This design was run with modified .lib files in place of the original ASAP7 PDK's. Gate delays, capacitances and power were changed (see the excerpt below), so these are not the results of the original ASAP7. The PDK's .lef, .gds and wire RC files are unchanged.

[src/rtl/chip_prog_receiver_if.sv]
// Serial programming link between the FPGA (master) and the chip-side receiver (slave).
// Carries the raw sclk/sdin pair and the receiver's status and gain outputs.
interface chip_prog_receiver_if;
   logic       i_sclk;
   logic       i_sdin;
   logic [2:0] o_gainA1;
   logic [1:0] o_gainA2;
   logic       o_ready;
   logic       o_busy;
   logic       o_frame_err;

   modport master (
      output i_sclk, i_sdin,
      input  o_gainA1, o_gainA2, o_ready, o_busy, o_frame_err
   );

   modport slave (
      input  i_sclk, i_sdin,
      output o_gainA1, o_gainA2, o_ready, o_busy, o_frame_err
   );
endinterface

[src/rtl/chip_prog_receiver.sv]
// Chip-side programming receiver: oversamples sclk/sdin, shifts in a 5-bit MSB-first
// frame, latches the A1/A2 gain codes once and aborts stalled frames on timeout.
module chip_prog_receiver #(
   parameter int NBITS      = 5,
   parameter int TIMEOUT    = 64,
   parameter int SYNC_DEPTH = 2   // must be >= 2
) (
   input  logic                 i_mainclk,
   input  logic                 i_reset,
   chip_prog_receiver_if.slave  prog
);

   localparam int            TO_W     = $clog2(TIMEOUT) + 1;
   localparam logic [2:0]    LAST_BIT = 3'(NBITS - 1);
   localparam logic [TO_W-1:0] TO_LAST = TO_W'(TIMEOUT - 1);
   localparam logic [TO_W-1:0] TO_MAX  = {TO_W{1'b1}};

   typedef enum logic [1:0] {IDLE, SHIFT, LATCH, DONE} state_t;

   state_t                state_q, state_d;
   logic [SYNC_DEPTH-1:0] sclk_sync, sdin_sync;
   logic                  d_sclk;
   logic                  s_sclk, s_sdin, rise, fall;
   logic                  shift_en, abort;
   logic [NBITS-1:0]      shift_q;
   logic [2:0]            bit_cnt_q;
   logic [TO_W-1:0]       to_cnt_q;
   logic [2:0]            gain_a1_q;
   logic [1:0]            gain_a2_q;
   logic                  ready_q, busy_q, frame_err_q;

   // NOTE: synchronizers and the edge history reset to the sclk idle level (1) so that
   // leaving reset never manufactures a fall edge; plain state registers reset to 0.
   always_ff @(posedge i_mainclk) begin
      if (i_reset) begin
         sclk_sync <= '1;
         sdin_sync <= '1;
         d_sclk    <= 1'b1;
      end else begin
         sclk_sync <= {sclk_sync[SYNC_DEPTH-2:0], prog.i_sclk};
         sdin_sync <= {sdin_sync[SYNC_DEPTH-2:0], prog.i_sdin};
         d_sclk    <= s_sclk;
      end
   end

   assign s_sclk = sclk_sync[SYNC_DEPTH-1];
   assign s_sdin = sdin_sync[SYNC_DEPTH-1];
   assign rise   = s_sclk & ~d_sclk;
   assign fall   = ~s_sclk & d_sclk;

   // NOTE: every signal driven here gets a default first, so no path can infer a latch.
   always_comb begin
      state_d  = state_q;
      shift_en = 1'b0;
      abort    = 1'b0;
      case (state_q)
         IDLE:  if (fall) state_d = SHIFT;
         SHIFT: begin
            // An edge in the terminal-count cycle wins over the abort.
            if (rise) begin
               shift_en = 1'b1;
               if (bit_cnt_q == LAST_BIT) state_d = LATCH;
            end else if (!fall && to_cnt_q == TO_LAST) begin
               abort   = 1'b1;
               state_d = IDLE;
            end
         end
         LATCH:   state_d = DONE;
         DONE:    state_d = DONE;
         default: state_d = IDLE;
      endcase
   end

   // NOTE: sequential state uses non-blocking assignments so all flops see pre-edge values.
   always_ff @(posedge i_mainclk) begin
      if (i_reset) begin
         state_q     <= IDLE;
         shift_q     <= '0;
         bit_cnt_q   <= '0;
         to_cnt_q    <= '0;
         gain_a1_q   <= '0;
         gain_a2_q   <= '0;
         ready_q     <= 1'b0;
         busy_q      <= 1'b0;
         frame_err_q <= 1'b0;
      end else begin
         state_q     <= state_d;
         busy_q      <= (state_d == SHIFT);
         frame_err_q <= abort;

         if (state_q == IDLE && fall) begin
            bit_cnt_q <= '0;
            to_cnt_q  <= '0;
         end

         if (state_q == SHIFT) begin
            if (rise || fall)        to_cnt_q <= '0;
            else if (to_cnt_q != TO_MAX) to_cnt_q <= to_cnt_q + 1'b1;

            if (shift_en) begin
               shift_q   <= {shift_q[NBITS-2:0], s_sdin};
               bit_cnt_q <= bit_cnt_q + 3'd1;
            end
            if (abort) bit_cnt_q <= '0;
         end

         if (state_q == LATCH) begin
            gain_a1_q <= shift_q[4:2];
            gain_a2_q <= shift_q[1:0];
            ready_q   <= 1'b1;
         end
      end
   end

   assign prog.o_gainA1    = gain_a1_q;
   assign prog.o_gainA2    = gain_a2_q;
   assign prog.o_ready     = ready_q;
   assign prog.o_busy      = busy_q;
   assign prog.o_frame_err = frame_err_q;

endmodule

[src/flat_wrapper.sv]
// flat-port wrapper written by rule: the top's interface ports become plain ports
module chip_prog_receiver_flat 
#(
   parameter int NBITS      = 5,
   parameter int TIMEOUT    = 64,
   parameter int SYNC_DEPTH = 2                  
)
  (i_mainclk, i_reset, prog_i_sclk, prog_i_sdin, prog_o_gainA1, prog_o_gainA2, prog_o_ready, prog_o_busy, prog_o_frame_err);
  chip_prog_receiver_if prog_i ();
  input  logic i_mainclk;
  input  logic i_reset;
  input wire logic [$bits(prog_i.i_sclk)-1:0] prog_i_sclk;
  input wire logic [$bits(prog_i.i_sdin)-1:0] prog_i_sdin;
  output wire logic [$bits(prog_i.o_gainA1)-1:0] prog_o_gainA1;
  output wire logic [$bits(prog_i.o_gainA2)-1:0] prog_o_gainA2;
  output wire logic [$bits(prog_i.o_ready)-1:0] prog_o_ready;
  output wire logic [$bits(prog_i.o_busy)-1:0] prog_o_busy;
  output wire logic [$bits(prog_i.o_frame_err)-1:0] prog_o_frame_err;
  assign prog_i.i_sclk = prog_i_sclk;
  assign prog_i.i_sdin = prog_i_sdin;
  assign prog_o_gainA1 = prog_i.o_gainA1;
  assign prog_o_gainA2 = prog_i.o_gainA2;
  assign prog_o_ready = prog_i.o_ready;
  assign prog_o_busy = prog_i.o_busy;
  assign prog_o_frame_err = prog_i.o_frame_err;
  chip_prog_receiver #(.NBITS(NBITS), .TIMEOUT(TIMEOUT), .SYNC_DEPTH(SYNC_DEPTH)) u_core (.i_mainclk(i_mainclk), .i_reset(i_reset), .prog(prog_i));
endmodule
[config.mk]
export PLATFORM = asap7
export DESIGN_NAME = chip_prog_receiver_flat
export DESIGN_NICKNAME = d
export VERILOG_FILES = /design/src/rtl/chip_prog_receiver_if.sv /design/src/rtl/chip_prog_receiver.sv /design/src/flat_wrapper.sv
export SDC_FILE = /design/constraint.sdc
export NUM_CORES = 1
export LEC_CHECK = 0
export BUFFER_PORTS_ARGS = -buffer_cell BUFx2_ASAP7_75t_R
export CORE_MARGIN = 3
export CORE_UTILIZATION = 63
export CORNER = TC
export DETAILED_ROUTE_END_ITERATION = 12
export GPL_TIMING_DRIVEN = 0
export PLACE_DENSITY = 0.91
export SLEW_MARGIN = 20
export SYNTH_ARGS = -nofsm -noshare
export SYNTH_HDL_FRONTEND = slang
export SYNTH_SLANG_ARGS = --single-unit
export TC_NLDM_LIB_FILES = /design/modified/asap7sc7p5t_AO_RVT_TT_nldm_211120.lib /design/modified/asap7sc7p5t_INVBUF_RVT_TT_nldm_220122.lib /design/modified/asap7sc7p5t_OA_RVT_TT_nldm_211120.lib /design/modified/asap7sc7p5t_SIMPLE_RVT_TT_nldm_211120.lib /design/modified/asap7sc7p5t_SEQ_RVT_TT_nldm_220123.lib
[constraint.sdc]
# times in ps, capacitances in fF
create_clock -name i_mainclk -period 530 [get_ports i_mainclk]
set_input_delay 53 -clock i_mainclk [delete_from_list [all_inputs] [get_ports i_mainclk]]
set_output_delay 53 -clock i_mainclk [all_outputs]
set_load 5 [all_outputs]
[asap7_excerpts/config.mk]
# Some lines of asap7/config.mk
# A value set with ?= is a default, which the design's own settings replace.
export DONT_USE_CELLS          = *x1p*_ASAP7* *xp*_ASAP7*
export DONT_USE_CELLS          += SDF* ICG*
export IO_PLACER_H             ?= M4
export IO_PLACER_V             ?= M5
export PLACE_DENSITY ?= 0.60
export MIN_ROUTING_LAYER       ?= M2
export MIN_CLK_ROUTING_LAYER   ?= M4
export MAX_ROUTING_LAYER       ?= M7
[asap7_excerpts/tech.lef]
# Some lines of asap7/lef/asap7_tech_1x_201209.lef
LAYER M2
  TYPE ROUTING ;
  DIRECTION HORIZONTAL ;
  WIDTH 0.018 ;
  PITCH 0.045 0.036 ;
END M2
LAYER M3
  TYPE ROUTING ;
  DIRECTION VERTICAL ;
  PITCH 0.036 ;
  WIDTH 0.018 ;
END M3
LAYER M4
  TYPE ROUTING ;
  DIRECTION HORIZONTAL ;
  PITCH 0.048 ;
  WIDTH 0.024 ;
END M4
LAYER M5
  TYPE ROUTING ;
  DIRECTION VERTICAL ;
  PITCH 0.048 ;
  WIDTH 0.024 ;
END M5
LAYER M6
  TYPE ROUTING ;
  DIRECTION HORIZONTAL ;
  PITCH 0.064 ;
  WIDTH 0.032 ;
END M6
LAYER M7
  TYPE ROUTING ;
  DIRECTION VERTICAL ;
  PITCH 0.064 ;
  WIDTH 0.032 ;
  TYPE ROUTING ;
  DIRECTION VERTICAL ;
END M7
# Some lines of asap7/lef/asap7sc7p5t_28_R_1x_220121a.lef
SITE asap7sc7p5t
  CLASS CORE ;
  SIZE 0.054 BY 0.270 ;
END asap7sc7p5t
[asap7_excerpts/setRC.tcl]
# Some lines of asap7/setRC.tcl
# kohm/um and fF/um, for estimates until the routed wires are extracted.
set_layer_rc -layer M2 -resistance 4.62311E-02 -capacitance 1.84542E-01
set_layer_rc -layer M3 -resistance 3.63251E-02 -capacitance 1.53955E-01
set_layer_rc -layer M4 -resistance 2.03083E-02 -capacitance 1.89434E-01
set_layer_rc -layer M5 -resistance 1.93005E-02 -capacitance 1.71593E-01
set_layer_rc -layer M6 -resistance 1.18619E-02 -capacitance 1.76146E-01
set_layer_rc -layer M7 -resistance 1.25311E-02 -capacitance 1.47030E-01
set_wire_rc -signal -resistance 3.23151E-02 -capacitance 1.73323E-01
set_wire_rc -clock -resistance 5.13971E-02 -capacitance 1.44549E-01
[asap7_excerpts/modified/cells.lib]
/* modified .lib (not the original values) */
/* Excerpt of the modified library that the flow read. Cells: for some kinds of gate, the type with
   the most total area after synthesis of run 1. Some cells of the worst setup path after synthesis
   of run 1 are included. Some of that path's arcs have their delay table, with only the index
   points near the path's slews and loads. Where several tables fit an arc's edges, the slowest sets
   its delay; tables that set no delay on this path are left out. Further tables are examples, with
   their first few index points only. All files have the units and conditions of the first.
   Everything else is left out. */
/* /design/modified/asap7sc7p5t_AO_RVT_TT_nldm_211120.lib (modified) */
library (asap7sc7p5t_AO_RVT_TT_nldm_211120) {
  delay_model : table_lookup;
  capacitive_load_unit (1,ff);
  leakage_power_unit : "1pW";
  time_unit : "1ps";
  voltage_unit : "1V";
  nom_voltage : 0.7;
  lu_table_template (delay_template_7x7_x1) {
    variable_1 : input_net_transition;
    variable_2 : total_output_net_capacitance;
  }
  cell (AO22x1_ASAP7_75t_R) {
    area : 0.13122;
    pin (Y) {
      direction : output;
      function : "(A1 * A2) + (B1 * B2)";
      max_capacitance : 46.08;
      timing () {
        related_pin : "A1";
        timing_sense : positive_unate;
        timing_type : combinational;
        when : "(A2 * !B1 * B2)";
        cell_fall (delay_template_7x7_x1) {
          index_1 ("5, 10, 20, 40");
          index_2 ("0.72, 1.44, 2.88");
          values ( \
            "24.6784, 27.9193, 33.3687", \
            "26.0684, 29.3132, 34.7837", \
            "28.7059, 31.9453, 37.4174", \
            "33.5272, 36.7636, 42.2993" \
          );
        }
      }
    }
    pin (A1) {
      direction : input;
      capacitance : 0.324759;
    }
    pin (A2) {
      direction : input;
      capacitance : 0.355461;
    }
    pin (B1) {
      direction : input;
      capacitance : 0.345331;
    }
    pin (B2) {
      direction : input;
      capacitance : 0.368395;
    }
  }
  cell (AO32x1_ASAP7_75t_R) {
    area : 0.11664;
    leakage_power () {
      value : 79.6952;
    }
    pin (Y) {
      direction : output;
      function : "(A1 * A2 * A3) + (B1 * B2)";
      max_capacitance : 46.08;
      timing () {
        related_pin : "A3";
        timing_sense : positive_unate;
        timing_type : combinational;
        when : "(A1 * A2 * B1 * !B2)";
        cell_fall (delay_template_7x7_x1) {
          index_1 ("5, 10, 20");
          index_2 ("0.72, 1.44");
          values ( \
            "29.2506, 32.6324", \
            "30.6291, 33.9987", \
            "33.2418, 36.6198" \
          );
        }
      }
    }
    pin (A1) {
      direction : input;
      capacitance : 0.437087;
    }
    pin (A2) {
      direction : input;
      capacitance : 0.362679;
    }
    pin (A3) {
      direction : input;
      capacitance : 0.404834;
    }
    pin (B1) {
      direction : input;
      capacitance : 0.385454;
    }
    pin (B2) {
      direction : input;
      capacitance : 0.348986;
    }
  }
}
/* /design/modified/asap7sc7p5t_INVBUF_RVT_TT_nldm_220122.lib (modified) */
library (asap7sc7p5t_INVBUF_RVT_TT_nldm_211120) {
  lu_table_template (delay_template_7x7_x1) {
    variable_1 : input_net_transition;
    variable_2 : total_output_net_capacitance;
  }
  power_lut_template (power_template_7x7_x1) {
    variable_1 : input_transition_time;
    variable_2 : total_output_net_capacitance;
  }
  cell (BUFx3_ASAP7_75t_R) {
    area : 0.08748;
    leakage_power () {
      value : 194.404;
    }
    pin (Y) {
      direction : output;
      function : "A";
      max_capacitance : 92.16;
      timing () {
        related_pin : "A";
        timing_sense : positive_unate;
        timing_type : combinational;
        cell_fall (delay_template_7x7_x1) {
          index_1 ("10, 20");
          index_2 ("1.44, 2.88");
          values ( \
            "15.3996, 17.2758", \
            "18.4989, 20.3586" \
          );
        }
      }
    }
    pin (A) {
      direction : input;
      capacitance : 0.623294;
    }
  }
  cell (INVx1_ASAP7_75t_R) {
    area : 0.04374;
    leakage_power () {
      value : 30.1837;
    }
    pin (Y) {
      direction : output;
      function : "!A";
      max_capacitance : 46.08;
      timing () {
        related_pin : "A";
        timing_sense : negative_unate;
        timing_type : combinational;
        cell_rise (delay_template_7x7_x1) {
          index_1 ("5, 10, 20");
          index_2 ("0.72, 1.44");
          values ( \
            "5.59479, 7.97141", \
            "7.04648, 9.40888", \
            "9.39049, 12.3676" \
          );
        }
      }
      internal_power () {
        related_pin : "A";
        rise_power (power_template_7x7_x1) {
          index_1 ("5, 10, 20");
          index_2 ("0.72, 1.44");
          values ( \
            "0.119144, 0.122262", \
            "0.113912, 0.116853", \
            "0.112078, 0.113937" \
          );
        }
      }
    }
    pin (A) {
      direction : input;
      capacitance : 0.694319;
    }
  }
}
/* /design/modified/asap7sc7p5t_OA_RVT_TT_nldm_211120.lib (modified) */
library (asap7sc7p5t_OA_RVT_TT_nldm_211120) {
  lu_table_template (delay_template_7x7_x1) {
    variable_1 : input_net_transition;
    variable_2 : total_output_net_capacitance;
  }
  power_lut_template (power_template_7x7_x1) {
    variable_1 : input_transition_time;
    variable_2 : total_output_net_capacitance;
  }
  cell (OA211x2_ASAP7_75t_R) {
    area : 0.11664;
    leakage_power () {
      value : 137.848;
    }
    pin (Y) {
      direction : output;
      function : "(A1 * B * C) + (A2 * B * C)";
      max_capacitance : 92.16;
      timing () {
        related_pin : "A1";
        timing_sense : positive_unate;
        timing_type : combinational;
        cell_rise (delay_template_7x7_x1) {
          index_1 ("5, 10");
          index_2 ("1.44, 2.88, 5.76");
          values ( \
            "15.1085, 17.513, 21.5275", \
            "15.9178, 18.3252, 22.3349" \
          );
        }
      }
      internal_power () {
        related_pin : "C";
        when : "(!A1 * A2 * B)";
        rise_power (power_template_7x7_x1) {
          index_1 ("5, 10");
          index_2 ("1.44, 2.88, 5.76");
          values ( \
            "0.164206, 0.1696, 0.176491", \
            "0.162486, 0.168001, 0.175366" \
          );
        }
      }
    }
    pin (A1) {
      direction : input;
      capacitance : 0.473449;
    }
    pin (A2) {
      direction : input;
      capacitance : 0.501401;
    }
    pin (B) {
      direction : input;
      capacitance : 0.381998;
    }
    pin (C) {
      direction : input;
      capacitance : 0.39232;
    }
  }
}
/* /design/modified/asap7sc7p5t_SIMPLE_RVT_TT_nldm_211120.lib (modified) */
library (asap7sc7p5t_SIMPLE_RVT_TT_nldm_211120) {
  lu_table_template (delay_template_7x7_x1) {
    variable_1 : input_net_transition;
    variable_2 : total_output_net_capacitance;
  }
  cell (AND3x1_ASAP7_75t_R) {
    area : 0.08748;
    leakage_power () {
      value : 91.6916;
    }
    pin (Y) {
      direction : output;
      function : "(A * B * C)";
      max_capacitance : 46.08;
      timing () {
        related_pin : "C";
        timing_sense : positive_unate;
        timing_type : combinational;
        cell_fall (delay_template_7x7_x1) {
          index_1 ("5, 10, 20");
          index_2 ("2.88, 5.76, 11.52");
          values ( \
            "13.7017, 19.3828, 30.6232", \
            "14.8073, 20.4812, 31.6945", \
            "16.8689, 22.5576, 33.8057" \
          );
        }
      }
    }
    pin (A) {
      direction : input;
      capacitance : 0.542575;
    }
    pin (B) {
      direction : input;
      capacitance : 0.508774;
    }
    pin (C) {
      direction : input;
      capacitance : 0.508107;
    }
  }
  cell (NAND2x1_ASAP7_75t_R) {
    area : 0.08748;
    leakage_power () {
      value : 49.2672;
    }
    pin (Y) {
      direction : output;
      function : "(!A) + (!B)";
      max_capacitance : 46.08;
      timing () {
        related_pin : "A";
        timing_sense : negative_unate;
        timing_type : combinational;
        cell_rise (delay_template_7x7_x1) {
          index_1 ("5, 10, 20");
          index_2 ("0.72, 1.44");
          values ( \
            "6.64134, 8.53843", \
            "7.7392, 9.69856", \
            "10.0804, 12.0029" \
          );
        }
      }
    }
    pin (A) {
      direction : input;
      capacitance : 0.821852;
    }
    pin (B) {
      direction : input;
      capacitance : 0.821975;
    }
  }
  cell (NOR2x1_ASAP7_75t_R) {
    area : 0.08748;
    leakage_power () {
      value : 36.1076;
    }
    pin (Y) {
      direction : output;
      function : "(!A * !B)";
      max_capacitance : 46.08;
      timing () {
        related_pin : "A";
        timing_sense : negative_unate;
        timing_type : combinational;
        cell_rise (delay_template_7x7_x1) {
          index_1 ("5, 10");
          index_2 ("0.72, 1.44");
          values ( \
            "5.60268, 7.29635", \
            "6.51035, 8.2174" \
          );
        }
      }
    }
    pin (A) {
      direction : input;
      capacitance : 0.89121;
    }
    pin (B) {
      direction : input;
      capacitance : 0.90529;
    }
  }
  cell (OR3x1_ASAP7_75t_R) {
    area : 0.08748;
    leakage_power () {
      value : 78.0413;
    }
    pin (Y) {
      direction : output;
      function : "(A) + (B) + (C)";
      max_capacitance : 46.08;
      timing () {
        related_pin : "A";
        timing_sense : positive_unate;
        timing_type : combinational;
        cell_rise (delay_template_7x7_x1) {
          index_1 ("5, 10");
          index_2 ("0.72, 1.44, 2.88");
          values ( \
            "9.18024, 11.2918, 15.3047", \
            "10.3365, 12.4441, 16.4633" \
          );
        }
      }
    }
    pin (A) {
      direction : input;
      capacitance : 0.585594;
    }
    pin (B) {
      direction : input;
      capacitance : 0.547531;
    }
    pin (C) {
      direction : input;
      capacitance : 0.547815;
    }
  }
  cell (XNOR2x2_ASAP7_75t_R) {
    area : 0.16038;
    leakage_power () {
      value : 104.076;
    }
    pin (Y) {
      direction : output;
      function : "(A * B) + (!A * !B)";
      max_capacitance : 92.16;
      timing () {
        related_pin : "B";
        timing_sense : negative_unate;
        timing_type : combinational;
        when : "!A";
        cell_fall (delay_template_7x7_x1) {
          index_1 ("20, 40, 80");
          index_2 ("1.44, 2.88, 5.76");
          values ( \
            "37.4734, 41.0453, 46.8653", \
            "41.3186, 44.8858, 50.701", \
            "46.8353, 50.3767, 56.1741" \
          );
        }
      }
    }
    pin (A) {
      direction : input;
      capacitance : 0.797577;
    }
    pin (B) {
      direction : input;
      capacitance : 0.771085;
    }
  }
}
/* /design/modified/asap7sc7p5t_SEQ_RVT_TT_nldm_220123.lib (modified) */
library (asap7sc7p5t_SEQ_RVT_TT_nldm_220123) {
  lu_table_template (delay_template_7x7) {
    variable_1 : input_net_transition;
    variable_2 : total_output_net_capacitance;
  }
  power_lut_template (passive_power_template_7x1) {
    variable_1 : input_transition_time;
  }
  cell (DFFHQNx1_ASAP7_75t_R) {
    area : 0.2916;
    leakage_power () {
      value : 218.25;
    }
    pin (QN) {
      direction : output;
      function : "IQN";
      max_capacitance : 46.08;
      timing () {
        related_pin : "CLK";
        timing_sense : non_unate;
        timing_type : rising_edge;
        cell_rise (delay_template_7x7) {
          index_1 ("5, 10");
          index_2 ("2.88, 5.76, 11.52");
          values ( \
            "46.562, 56.9419, 75.377", \
            "47.9137, 58.2922, 76.7274" \
          );
        }
      }
    }
    pin (CLK) {
      direction : input;
      capacitance : 0.427262;
      internal_power () {
        when : "(!D * !QN)";
        fall_power (passive_power_template_7x1) {
          index_1 ("5, 10");
          values ( \
            "0.550884, 0.547589" \
          );
        }
      }
    }
    pin (D) {
      direction : input;
      capacitance : 0.50294;
    }
    ff (IQN,IQNN) {
      clocked_on : "CLK";
      next_state : "!D";
    }
  }
}
(results with the modified .lib)
* Word level (Yosys, flattened, before mapping) *
Cells that the tools add are included.

operators by class
  muxes and demuxes = 18
  bitwise operators = 4
  reductions and logical operators = 7
  equality and inequality tests = 7
  add/sub/neg operators = 2

operators with widths
  operator                                                          count
  7-bit two-way mux                                                 4
  3-bit two-way mux                                                 4
  2-bit two-way mux                                                 4
  7-bit by 1-bit adder with 7-bit output (second input constant)    1
  7-bit by 6-bit == test with 1-bit output (second input constant)  1
  7-bit != test (second input constant)                             1
  2-bit one-hot mux with 3 select lines                             1
  1-bit two-way mux                                                 5
  2-bit by 1-bit == test with 1-bit output (second input constant)  2
  2-bit == test (second input constant)                             2
  3-bit by 1-bit adder with 3-bit output (second input constant)    1
  3-bit == test (second input constant)                             1
  1-bit AND                                                         2
  1-bit logical AND                                                 2
  2-bit zero test                                                   1
  1-bit inverter                                                    2
  2-bit AND reduction                                               1
  2-bit OR reduction                                                1
  1-bit zero test                                                   1
  1-bit logical OR                                                  1

storage, ports and cells
  output and inout port bits = 8
  bits in registers = 30

* Logic depth before layout (Yosys ltp) *
Gate-level depths: netlist of run 1.

  depth after elaboration = 9
  gate-level depth with buffers = 7
  gate-level depth less buffers = 4

* Worst setup path after synthesis of run 1 *
OpenSTA, ideal clock, no wires.

  path type = flip-flop to flip-flop
  from = register u_core.d_sclk
  to = register u_core.to_cnt_q[2]
  data required time = 526.3 ps
  arrival = 181.4 ps
  cell stages (with the launch flop) = 6
  slack = 344.9 ps
  path through = DFFHQNx1 > XNOR2x2 > AND3x1 > AO22x1 > AO32x1 > BUFx3

on the way
  cells in the longest elaborated chain, start to end = 6
  elaborated cells on any way between the ends = 9
  those cells by class = mux: 4; bitwise: 3; reduce/logical: 2

ends and longest elaborated chain
  what                    line                      text
  from (decl)             chip_prog_receiver.sv:22  logic d_sclk;
  from (signal assigned)  chip_prog_receiver.sv:42  d_sclk <= s_sclk;
  1-bit AND               chip_prog_receiver.sv:49  assign fall = ~s_sclk & d_sclk;
  1-bit logical AND       chip_prog_receiver.sv:91  if (state_q == IDLE && fall) begin
  7-bit two-way mux       chip_prog_receiver.sv:91
  7-bit two-way mux       chip_prog_receiver.sv:98  else if (to_cnt_q != TO_MAX) to_cnt_q <= to_cnt_q + 1'b1;
  7-bit two-way mux       chip_prog_receiver.sv:97  if (rise || fall) to_cnt_q <= '0;
  7-bit two-way mux (*)   chip_prog_receiver.sv:96  if (state_q == SHIFT) begin
  to (signal assigned)    chip_prog_receiver.sv:98
  to (decl)               chip_prog_receiver.sv:27  logic [TO_W-1:0] to_cnt_q;

Every way passes the cells marked *; elsewhere a longest branch is shown, timed or not.
A chain may end at the register's enable or synchronous reset.

* Worst setup path in the final report of run 1 *
Same ends and word-level chain as after synthesis.

* Cells and area after synthesis of run 1, for the excerpt's cell types *
cells by type
  library cell                   count  total area (um2)
  DFFHQNx1                       30     8.748
  OA211x2                        15     1.750
  INVx1                          27     1.181
  NAND2x1                        13     1.137
  AO32x1                         8      0.933
  OR3x1                          8      0.700
  AO22x1                         4      0.525
  AND3x1                         5      0.437
  BUFx3                          4      0.350
  NOR2x1                         4      0.350
  XNOR2x2                        1      0.160
  types not in the excerpt (18)  34     3.849
  total                          153    20.120

* Cell delays on the worst setup path before layout of run 1 *
OpenSTA, ideal clock, no wires.

launch
  path type = flip-flop to flip-flop
  launch clock arrival = 0.0 ps

arcs
  library cell  pins       edges         input transition (ps)  fanout  output load (fF)  arc delay (ps)  arrival at the output (ps)
  DFFHQNx1      CLK -> QN  rise -> rise  0.0                    7       4.67              51.6            51.6
  XNOR2x2       B -> Y     rise -> fall  40.4                   3       1.50              41.5            93.2
  AND3x1        C -> Y     fall -> fall  12.2                   8       3.88              17.2            110.4
  AO22x1        A1 -> Y    fall -> fall  17.3                   1       0.40              26.6            136.9
  AO32x1        A3 -> Y    fall -> fall  9.1                    1       0.62              29.9            166.9
  BUFx3         A -> Y     fall -> fall  11.1                   1       0.50              14.5            181.4

end of the path
  arrival = 181.4 ps
  data required time = 526.3 ps
  slack = 344.9 ps

(results with the modified .lib)
==> summary.md, run 1 <==
| Metric | Value |
|---|---|
| Power Total | 111.5 µW |
| Final number of setup-violating endpoints | 0 |
| Remaining routing DRC violations | 0 |
| Area growth syn-to-layout | 12.76% |
| Unrepaired setup endpoints after global routing | false |
| Max Clk Rate | 4.993 GHz |
| Drt total wl | 362 µm |
| CTS Sinks | 30 |
| Actual slew at the worst max-slew pin | 47.67 ps |
| I/O pin total | 12 |
| Worst Setup Start Kind | register |
| Syn_nets | approximately 160 |
| Synth Instances | 153 |
| Period utilization | a little under two fifths |
| Seq/Total Area, Yosys | 43.48% |
| End of the worst hold path | u_core.prog.o_busy |
| Die Wd | 11.65 µm |
| Die Span Y | 11.65 µm |
| Num rows | 20 |
| Pint | ~85 µW |
| Storage cell area | 8.748 µm² |
| Overall Global Routing Usage | approximately 3.4% |
| PortBufs | 10 |
| Synthesized area per cell | about 0.13 µm² |
| Worst skew pair latency | ~42 ps |
| Worst-path fanout max | 8 |
| Total negative slack | 0 ps |
| Area of the multi-input gates | 9.156 µm² |
| Syn Std Cell Area | 20.12 µm² |
| Postcts setup bufs | 0 |
| Initial DRC count | 49 |
| Critical Path End Type | register |
| Peak supply drop | 2.905 mV |
| Post-synth cell types | 29 |
| Clock-pin transition on the worst setup and hold timing paths | around 22 ps |
| Count of state elements after synthesis | 30 |
| Final #Nets | 174 |
| Ant diodes | 0 |
| R2r startpoint | u_core.d_sclk |
| Core Area | 30.33 µm² |
| Ys flop type | DFFHQNx1 |
| Maxcap violations | 0 |
| First-pass DRT Iterations | 3 |
| M2 WL | 124 µm |
| Placed Instance Area | ~22 µm² |
| Initial Util | 66.35% |
| CTS Buf Count | 5 |
| Slew headroom | 85.10% |
| Register share of total power | around three fifths |
| Final ANT Viol Nets | 0 |
| Post-DR vias/cell | 6.910 |
| Worst r2r path cells | 5 |
| Sw power | 26.29 µW |
| Pwr dens | 4915 mW/mm² |
| Critical Path RT | 568 ps |
| Hold path startpoint | i_reset |
| M3 wire len | 182 µm |
| Most frequent cells in the layout | 30 x DFFHQNx1, 27 x INVx1, 20 x BUFx2 |
| Combinational share of power | 6.3% |
| DR WL M4 | 49 µm |
| Asr flop ratio synth | 0% |
| Tmin final | 200.3 ps |
| Setup Skew | 3.816 ps |
| Fin area | 22.69 µm² |
| Routability cong. | between 0.4 and 0.5 |
| HP Class | input port to register |
| Most common cell after layout, fill and taps aside | DFFHQNx1 |
| H-tree depth | 2 |
| Longest Clk Path Bufs | 2 |
| Post-DP HPWL | 271.6 µm |
| Slew Limit Fails | 0 |
| Leakage | 18.09 nW |
| Total number of vias | 1,458 |
| Clock share of power | 34.4% |
| Root buffer cell | BUFx2 |
| Synth Warn # | 1 |
| Hold depth | 2 |
| Sw frac | 23.58% |
| First-pass GRT wire length | around 600 µm |
| Worst reg2reg endpoint | u_core.to_cnt_q[2] |
| CTS tree | built |
| Final Hold Fails | 0 |
| GRT overflow | 0 |
| Fraction of layout cells with a size suffix above 1 | 35.09% |
| Fillers | 159 |
| CTS Hold Buffers Added | 0 |
| Vias in the first global route | 1,349 |
| Critical path data arrival time | 238 ps |
| Resized Gates After CTS | 0 |
| Pin count of the biggest net entering global routing | 11 |
| Flop-to-flop setup slack | 330 ps |
| Routed WL per cell | ~1.7 µm |
| Outcome | completed |
| Kind of critical path | register to register |
| Die ar. | 135.7 µm² |
## metrics by stage
stage	setup slack, ps	instances	utilization, %	hold slack [ps]
floorplan	344.9	153	-	32.46
global placement	337.8	203	72.60	33.00
detailed placement	335.0	203	72.60	33.33
CTS	330.6	211	74.81	23.92
global route	326.0	211	74.81	22.05
finish	329.7	211	74.81	24.92
## synthesized netlist by cell type, types with 5 or more instances
cell	n	area share, %
DFFHQNx1	30	43
INVx1	27	5.9
OA211x2	15	8.7
NAND2x1	13	5.7
AO32x1	8	4.6
OR3x1	8	3.5
AND3x1	5	2.2
## final cells by class
class / count / area share, %
clock inverter: 1 / 0.2571
sequential: 30 / 38.56
clock buffer: 7 / 2.699
multi-input combinational: 85 / 40.36
buffer: 10 / 4.113
tap: 40 / 5.141
timing repair buffer: 10 / 3.213
inverter: 28 / 5.656
## critical path, cell delays in order, from the launching register on
cell and delay (ps):
DFFHQNx1 59, XNOR2x2 43, AND3x1 20, AO22x1 29, AO32x1 30, BUFx3 15
## cells by family after synthesis
| group | count (synthesis) | synth area share [%] |
|---|---|---|
| buf+inv | 38 | 11.01 |
| simple gates | 46 | 21.45 |
| flops | 30 | 43.48 |
| compound gates | 38 | 23.26 |
| xor+xnor | 1 | 0.7971 |
## worst max path at each step
| stage | depth (start not counted) | startpoint | slack (ps) | endpoint |
|---|---|---|---|---|
| final | 5 | u_core.d_sclk | 330 | u_core.to_cnt_q[2] |
| after global routing | 5 | u_core.d_sclk | 326 | u_core.to_cnt_q[3] |
| after floorplan | 5 | u_core.d_sclk | 345 | u_core.to_cnt_q[2] |
| after detailed placement | 5 | u_core.d_sclk | 335 | u_core.to_cnt_q[4] |
| after global placement | 5 | u_core.d_sclk | 338 | u_core.to_cnt_q[4] |
| after CTS | 5 | u_core.d_sclk | 331 | u_core.to_cnt_q[2] |
## routing by layer
metal / up-vias / global-route usage [%] / part of all wire [%]
M5: 0 / 0.7965 / 1.4
M2: 770 / 6.660 / 34
M6: 0 / 0 / 0
M1: 568 / - / -
M4: 13 / 2.281 / 14
M3: 107 / 6.875 / 50
M7: - / 0 / 0
## power by group through the flow
stage | Combinational [mW] | Sequential (mW) | Clock [mW]
5_1_grt | 0.00740 | 0.0661 | 0.0408
3_5_place_dp | 0.00700 | 0.0687 | 0
4_1_cts | 0.00700 | 0.0661 | 0.0384
6_report | 0.00702 | 0.0661 | 0.0384
3_3_place_gp | 0.00679 | 0.0687 | 0
2_1_floorplan | 0.00578 | 0.0686 | 0
## registers in the layout, indices dropped and copies added, names as in the netlist
register	cells
u_core.sclk_sync	2
u_core.prog.o_frame_err	1
u_core.prog.o_ready	1
u_core.prog.o_gainA1	3
u_core.prog.o_gainA2	2
u_core.to_cnt_q	7
u_core.state_q	2
u_core.bit_cnt_q	3
u_core.shift_q	5
u_core.sdin_sync	2
u_core.d_sclk	1
u_core.prog.o_busy	1
Power figures use the tool's default switching activity.
==> inputs of run 2 (changes only) <==
--- a/config.mk
+++ b/config.mk
@@ -7,11 +7,11 @@
 export LEC_CHECK = 0
 export BUFFER_PORTS_ARGS = -buffer_cell BUFx2_ASAP7_75t_R
 export CORE_MARGIN = 3
-export CORE_UTILIZATION = 63
+export CORE_UTILIZATION = 53
 export CORNER = TC
 export DETAILED_ROUTE_END_ITERATION = 12
 export GPL_TIMING_DRIVEN = 0
-export PLACE_DENSITY = 0.91
+export PLACE_DENSITY = 0.82
 export SLEW_MARGIN = 20
 export SYNTH_ARGS = -nofsm -noshare
 export SYNTH_HDL_FRONTEND = slang
==> constraint.sdc (replaced) <==
# times in ps, capacitances in fF
create_clock -name i_mainclk -period 180 [get_ports i_mainclk]
set_input_delay 18 -clock i_mainclk [delete_from_list [all_inputs] [get_ports i_mainclk]]
set_output_delay 18 -clock i_mainclk [all_outputs]
set_load 5 [all_outputs]
(results with the modified .lib)
==> summary.md, run 2 (synthesis gave the netlist of run 1 again) <==
| Metric | Value |
|---|---|
| CTS Buf Count | 5 (unchanged) |
| Unrepaired setup endpoints after global routing | true (was false) |
| H-tree depth | 2 (unchanged) |
| Max reg flops | 7 (unchanged) |
| Crit-path cells | XNOR2x2, AND3x4, AO22x1, AO32x1, BUFx3 (was XNOR2x2, AND3x1, AO22x1, AO32x1, BUFx3) |
| M2 WL | 144 µm (was 124 µm) |
| Clock-pin transition on the worst setup and hold timing paths | 20 ps (was 22 ps) |
| Kind of critical path | register to register (unchanged) |
| Fraction of layout cells with a size suffix above 1 | 44.09% (was 35.09%) |
| Area of the multi-input gates | 9.404 µm² (was 9.156 µm²) |
| Tmin final | 180.1 ps (was 200.3 ps) |
| Die Span Y | 12.16 µm (was 11.65 µm) |
| PortBufs | 10 (unchanged) |
| Worst-path fanout max | 7 (was 8) |
| CTS Sinks | 30 (unchanged) |
| Biggest regs | u_core.to_cnt_q (7), u_core.shift_q (5) (unchanged) |
| GRT overflow | 0 (unchanged) |
| Leakage | 21.18 nW (was 18.09 nW) |
| Worst skew pair latency | 40 ps (was 42 ps) |
| Top reg by flops | u_core.to_cnt_q (unchanged) |
| Pwr dens | 13,300 mW/mm² (was 4915 mW/mm²) |
| First-pass GRT wire length | 641 µm (was 603 µm) |
| Routability cong. | 0.4703 (was 0.4828) |
| DR WL M4 | 39 µm (was 49 µm) |
| Most frequent cells in the layout | 28 x DFFHQNx1, 26 x INVx1, 21 x BUFx2 (was 30 x DFFHQNx1, 27 x INVx1, 20 x BUFx2) |
| Final number of setup-violating endpoints | 1 (was 0) |
| CP max stage cell | DFFHQNx2 (was DFFHQNx1) |
| Final ANT Viol Nets | 0 (unchanged) |
| Die ar. | 147.9 µm² (was 135.7 µm²) |
| CTS tree | built (unchanged) |
| Slew Limit Fails | 0 (unchanged) |
| Total negative slack | -0.05830 ps (was 0 ps) |
| Failing checks | negative setup slack |
| Core Area | 34.60 µm² (was 30.33 µm²) |
| Final #Nets | 191 (was 174) |
| Initial DRC count | 51 (was 49) |
| Post-DP HPWL | 262 µm (was 271.6 µm) |
| Actual slew at the worst max-slew pin | 37.65 ps (was 47.67 ps) |
| Maxcap violations | 0 (unchanged) |
| Vias in the first global route | 1,417 (was 1,349) |
| Remaining routing DRC violations | 0 (unchanged) |
| Final Hold Fails | 0 (unchanged) |
| Place WS | -10.11 ps (was 335.0 ps) |
| I/O pin total | 12 (unchanged) |
| Worst Setup Start Kind | register (unchanged) |
| Longest Clk Path Bufs | 2 (unchanged) |
| Pin count of the biggest net entering global routing | 11 (unchanged) |
| Total number of vias | 1,523 (was 1,458) |
| Initial Util | 58.15% (was 66.35%) |
| Outcome | finished, violations left (was completed) |
| Setup ws final | -0.05830 ps (was 329.7 ps) |
| Critical path data arrival time | 218 ps (was 238 ps) |
| Num rows | 21 (was 20) |
| Post-DR vias/cell | 6.680 (was 6.910) |
| Overall Global Routing Usage | 3.261% (was 3.417%) |
| Fillers | 167 (was 159) |
| Max Clk Rate | 5.554 GHz (was 4.993 GHz) |
| Critical Path RT | 218 ps (was 568 ps) |
| Routed WL per cell | 1.724 µm (was 1.716 µm) |
| Most common cell after layout, fill and taps aside | DFFHQNx1 (unchanged) |
| Peak supply drop | 3.922 mV (was 2.905 mV) |
| Critical Path End Type | register (unchanged) |
| Slew headroom | 88.23% (was 85.10%) |
| Area growth syn-to-layout | 21.38% (was 12.76%) |
| Storage cell area | 8.777 µm² (was 8.748 µm²) |
| Die Wd | 12.16 µm (was 11.65 µm) |
| Root buffer cell | BUFx2 (unchanged) |
| M3 wire len | 200 µm (was 182 µm) |
| Setup Skew | 3.194 ps (was 3.816 ps) |
| Period utilization | 100.0% (was 37.79%) |
| HP Class | input port to register (unchanged) |
| Ant diodes | 0 (unchanged) |
| CP peak stage delay | 53 ps (was 59 ps) |
| Drt total wl | 393 µm (was 362 µm) |
| First-pass DRT Iterations | 2 (was 3) |
run 2: changes by cell type in the layout (fill, tap and decap cells not counted), sizes merged:
cell and change:
INV -1, BUF +16
run 2: worst paths after layout:
path	start	end	slack [ps]	cells after the start
max reg2reg	u_core.d_sclk	u_core.to_cnt_q[2]	-0.06	5
max	u_core.d_sclk	u_core.to_cnt_q[2]	-0.06	5
min reg2reg	u_core.sdin_sync[0]	u_core.sdin_sync[1]	33	1
min	i_reset	u_core.prog.o_busy	5	3
run 2: metal layers:
metal / share of wire [%] / up-vias / global-route usage [%]
M3: 51 / 94 / 6.688
M5: 2.0 / 0 / 0.8141
M1: - / 601 / -
M6: 0 / 0 / 0
M7: 0 / - / 0
M4: 9.9 / 16 / 1.762
M2: 37 / 812 / 6.547
run 2: stage by stage:
| stage | cells | hold slack [ps] | utilization (%) | power (mW) | area (µm²) |
|---|---|---|---|---|---|
| 3_5_place_dp | 205 | 33.03 | 64.14 | 0.2233 | 22.19 |
| 6_report | 228 | 5.281 | 70.59 | 0.3247 | 24.42 |
| 2_1_floorplan | 153 | 23.68 | - | 0.2195 | 20.24 |
| 3_3_place_gp | 205 | 33.10 | 64.14 | 0.2230 | 22.19 |
| 5_1_grt | 228 | 2.854 | 70.59 | 0.3342 | 24.42 |
| 4_1_cts | 223 | 3.739 | 68.73 | 0.3230 | 23.78 |
run 2: critical path, delay by kind of cell (launching register included):
kind,cells,cell delay (ps)
flops,1,53
xor+xnor,1,40
compound gates,2,52
simple gates,1,18
buf+inv,1,15
run 2: layout make-up:
| cell class | count | area share (%) |
|---|---|---|
| multi-input combinational | 85 | 38.51 |
| sequential | 30 | 35.94 |
| timing repair buffer | 30 | 10.21 |
| inverter | 28 | 5.313 |
| tap | 42 | 5.015 |
| buffer | 7 | 2.806 |
| clock buffer | 6 | 2.209 |
run 2: repair_timing:
item / in CTS / in global routing
hold endpoints to repair: 4 / 0
pin swaps: 3 / 5
hold buffers: 3 / 0
gates cloned: 0 / 0
setup buffers: 10 / 7
resized for setup: 3 / 6
endpoints found under the setup margin: 5 / 3
run 2: power breakdown:
group          internal [mW]  leakage, nW  total, mW  switching [mW]
clock network         0.0442        0.551      0.102          0.0575
logic                 0.0142         14.3     0.0290          0.0148
registers              0.192         6.35      0.194         0.00190
==> inputs of run 3 (changes only) <==
--- a/config.mk
+++ b/config.mk
@@ -7,11 +7,12 @@
 export LEC_CHECK = 0
 export BUFFER_PORTS_ARGS = -buffer_cell BUFx2_ASAP7_75t_R
 export CORE_MARGIN = 3
-export CORE_UTILIZATION = 53
+export CORE_UTILIZATION = 55
 export CORNER = TC
+export CTS_BUF_LIST = BUFx4_ASAP7_75t_R
 export DETAILED_ROUTE_END_ITERATION = 12
 export GPL_TIMING_DRIVEN = 0
-export PLACE_DENSITY = 0.82
+export PLACE_DENSITY = 0.85
 export SLEW_MARGIN = 20
 export SYNTH_ARGS = -nofsm -noshare
 export SYNTH_HDL_FRONTEND = slang
(results with the modified .lib)
==> summary.md, run 3 (synthesis gave the netlist of run 1 again) <==
| Metric | Value |
|---|---|
| Routed WL per cell | 1.723 µm (was 1.724 µm) |
| Max reg flops | 7 (unchanged) |
| CTS Sinks | 30 (unchanged) |
| GRT overflow | 0 (unchanged) |
| Peak supply drop | 4.713 mV (was 3.922 mV) |
| Drt total wl | 386 µm (was 393 µm) |
| Crit-path cells | BUFx6f, INVx2, AND4x2, BUFx2, AND5x1, OA21x2 (was XNOR2x2, AND3x4, AO22x1, AO32x1, BUFx3) |
| HP Class | input port to register (unchanged) |
| H-tree depth | 2 (unchanged) |
| R2r startpoint | u_core.state_q[0] (was u_core.d_sclk) |
| Most common cell after layout, fill and taps aside | DFFHQNx1 (unchanged) |
| CP max stage cell | DFFHQNx1 (was DFFHQNx2) |
| Max Clk Rate | 5.763 GHz (was 5.554 GHz) |
| Die Wd | 12.05 µm (was 12.16 µm) |
| Die Span Y | 12.05 µm (was 12.16 µm) |
| Flop-to-flop setup slack | 6 ps (was -0.06 ps) |
| M3 Usage GRT | 6.314% (was 6.688%) |
| Post-route insts no fill | 224 (was 228) |
| Unrepaired setup endpoints after global routing | false (was true) |
| Total number of vias | 1,477 (was 1,523) |
| Area growth syn-to-layout | 19.71% (was 21.38%) |
| Num rows | 21 (unchanged) |
| Initial DRC count | 39 (was 51) |
| Critical Path End Type | register (unchanged) |
| Final ANT Viol Nets | 0 (unchanged) |
| Worst path bufs/invs | 3 (was 1) |
| Outcome | completed (was finished, violations left) |
| Longest Clk Path Bufs | 2 (unchanged) |
| Slew headroom | 87.65% (was 88.23%) |
| End of the worst hold path | u_core.prog.o_busy (unchanged) |
| GRT Max-Usage Layer | M2 (was M3) |
| Post-DP HPWL | 262.4 µm (was 262 µm) |
| First-pass DRT Iterations | 4 (was 2) |
| Worst Setup Start Kind | register (unchanged) |
| Worst r2r path cells | 6 (was 5) |
| Fraction of layout cells with a size suffix above 1 | 43.41% (was 44.09%) |
| Period utilization | 96.40% (was 100.0%) |
| Worst-path fanout max | 10 (was 7) |
| Ant diodes | 0 (unchanged) |
| First-pass GRT wire length | 612 µm (was 641 µm) |
| Top reg by flops | u_core.to_cnt_q (unchanged) |
| Routing usage on M2 | 6.438% (was 6.547%) |
| Overall Global Routing Usage | 3.144% (was 3.261%) |
| Most frequent cells in the layout | 28 x DFFHQNx1, 27 x INVx1, 17 x BUFx2 (was 28 x DFFHQNx1, 26 x INVx1, 21 x BUFx2) |
| Kind of critical path | register to register (unchanged) |
| Maxcap violations | 0 (unchanged) |
| Vias in the first global route | 1,397 (was 1,417) |
| Final number of setup-violating endpoints | 0 (was 1) |
| Initial Util | 59.20% (was 58.15%) |
| Critical Path RT | 216 ps (was 218 ps) |
| I/O pin total | 12 (unchanged) |
| Root buffer cell | BUFx4 (was BUFx2) |
| Grt M4 use | 1.727% (was 1.762%) |
| Worst skew pair latency | 44 ps (was 40 ps) |
| Power Total | 344.3 µW (was 324.7 µW) |
| CTS tree | built (unchanged) |
| Die ar. | 145.2 µm² (was 147.9 µm²) |
| Actual slew at the worst max-slew pin | 39.52 ps (was 37.65 ps) |
| Worst reg2reg endpoint | u_core.bit_cnt_q[2] (was u_core.to_cnt_q[2]) |
| Pwr dens | 14,290 mW/mm² (was 13,300 mW/mm²) |
| Setup Skew | 2.146 ps (was 3.194 ps) |
| Hold depth | 3 (unchanged) |
| Final Hold Fails | 0 (unchanged) |
| Top delay family on crit path | buffers and inverters (was flip-flops) |
| Post-DR vias/cell | 6.594 (was 6.680) |
| Routability cong. | 0.4666 (was 0.4703) |
| Tmin final | 173.5 ps (was 180.1 ps) |
| Pin count of the biggest net entering global routing | 11 (unchanged) |
| Clock-pin transition on the worst setup and hold timing paths | 16 ps (was 20 ps) |
| Hold path startpoint | i_reset (unchanged) |
| Final #Nets | 185 (was 191) |
| Critical path data arrival time | 209 ps (was 218 ps) |
| PortBufs | 10 (unchanged) |
| Core Area | 33.99 µm² (was 34.60 µm²) |
| Slew Limit Fails | 0 (unchanged) |
| Remaining routing DRC violations | 0 (unchanged) |
| Biggest regs | u_core.to_cnt_q (7), u_core.shift_q (5) (unchanged) |
| Inst Count DP | 205 (unchanged) |
| CTS Buf Count | 5 (unchanged) |
| Leakage | 20.34 nW (was 21.18 nW) |
| CP peak stage delay | 46 ps (was 53 ps) |
[run 3: layout make-up]
| class | instances | area, µm² |
|---|---|---|
| inverters | 28 | 1.298 |
| clock buffers | 6 | 0.6124 |
| clock inverters | 2 | 0.1021 |
| fillers | 174 | 9.900 |
| plain buffers | 6 | 0.5832 |
| flip-flops and latches | 30 | 8.777 |
| well taps | 42 | 1.225 |
| multi-input cells | 85 | 9.433 |
| repair buffers | 25 | 2.056 |
[run 3: worst max-delay path by stage]
| stage | start | endpoint | slack, ps | cells past startpoint |
|---|---|---|---|---|
| finish | u_core.state_q[0] | u_core.bit_cnt_q[2] | 6 | 6 |
| global route | u_core.state_q[0] | u_core.bit_cnt_q[2] | 3 | 6 |
| CTS | u_core.to_cnt_q[2] | u_core.to_cnt_q[2] | 0.4 | 5 |
| detailed placement | u_core.d_sclk | u_core.to_cnt_q[2] | -10 | 5 |
| global placement | u_core.d_sclk | u_core.to_cnt_q[4] | -7 | 5 |
| floorplan | u_core.d_sclk | u_core.to_cnt_q[1] | -2 | 5 |
[run 3: layer usage]
metal | vias up | wire, µm
M1 | 590 | -
M2 | 780 | 138
M3 | 96 | 201
M4 | 11 | 40
M5 | 0 | 6
M6 | 0 | 0
M7 | - | 0
[run 3: worst min-delay path, delay by kind of cell]
family          cells  cell delay [ps]
compound gates      1                6
buf+inv             2               31
[run 3: timing repair]
item                                    4_1_cts  5_1_grt
hold endpoints to repair                      5        0
setup buffers                                 8        4
hold buffers                                  3        0
resized for setup                             3        5
endpoints found under the setup margin        5        4
pin swaps                                     0        9
[run 3: through the flow]
step           setup TNS [ps]  hold slack, ps  util (%)  area, µm²  setup WS (ps)
6_report                    0           1.410     70.87      24.09          6.472
5_1_grt                     0          0.2513     70.87      24.09          2.853
4_1_cts                     0         0.02224     70.40      23.93         0.3824
3_5_place_dp           -34.54           33.25     65.29      22.19         -9.771
3_3_place_gp           -26.80           33.05     65.29      22.19         -7.204
2_1_floorplan          -6.468           23.68         -      20.24         -1.824
[run 3: where the power goes]
part	internal, mW	leakage, nW	switching (mW)
Clock	0.0587	0.726	0.0622
Combinational	0.0136	13.3	0.0147
Sequential	0.193	6.35	0.00172
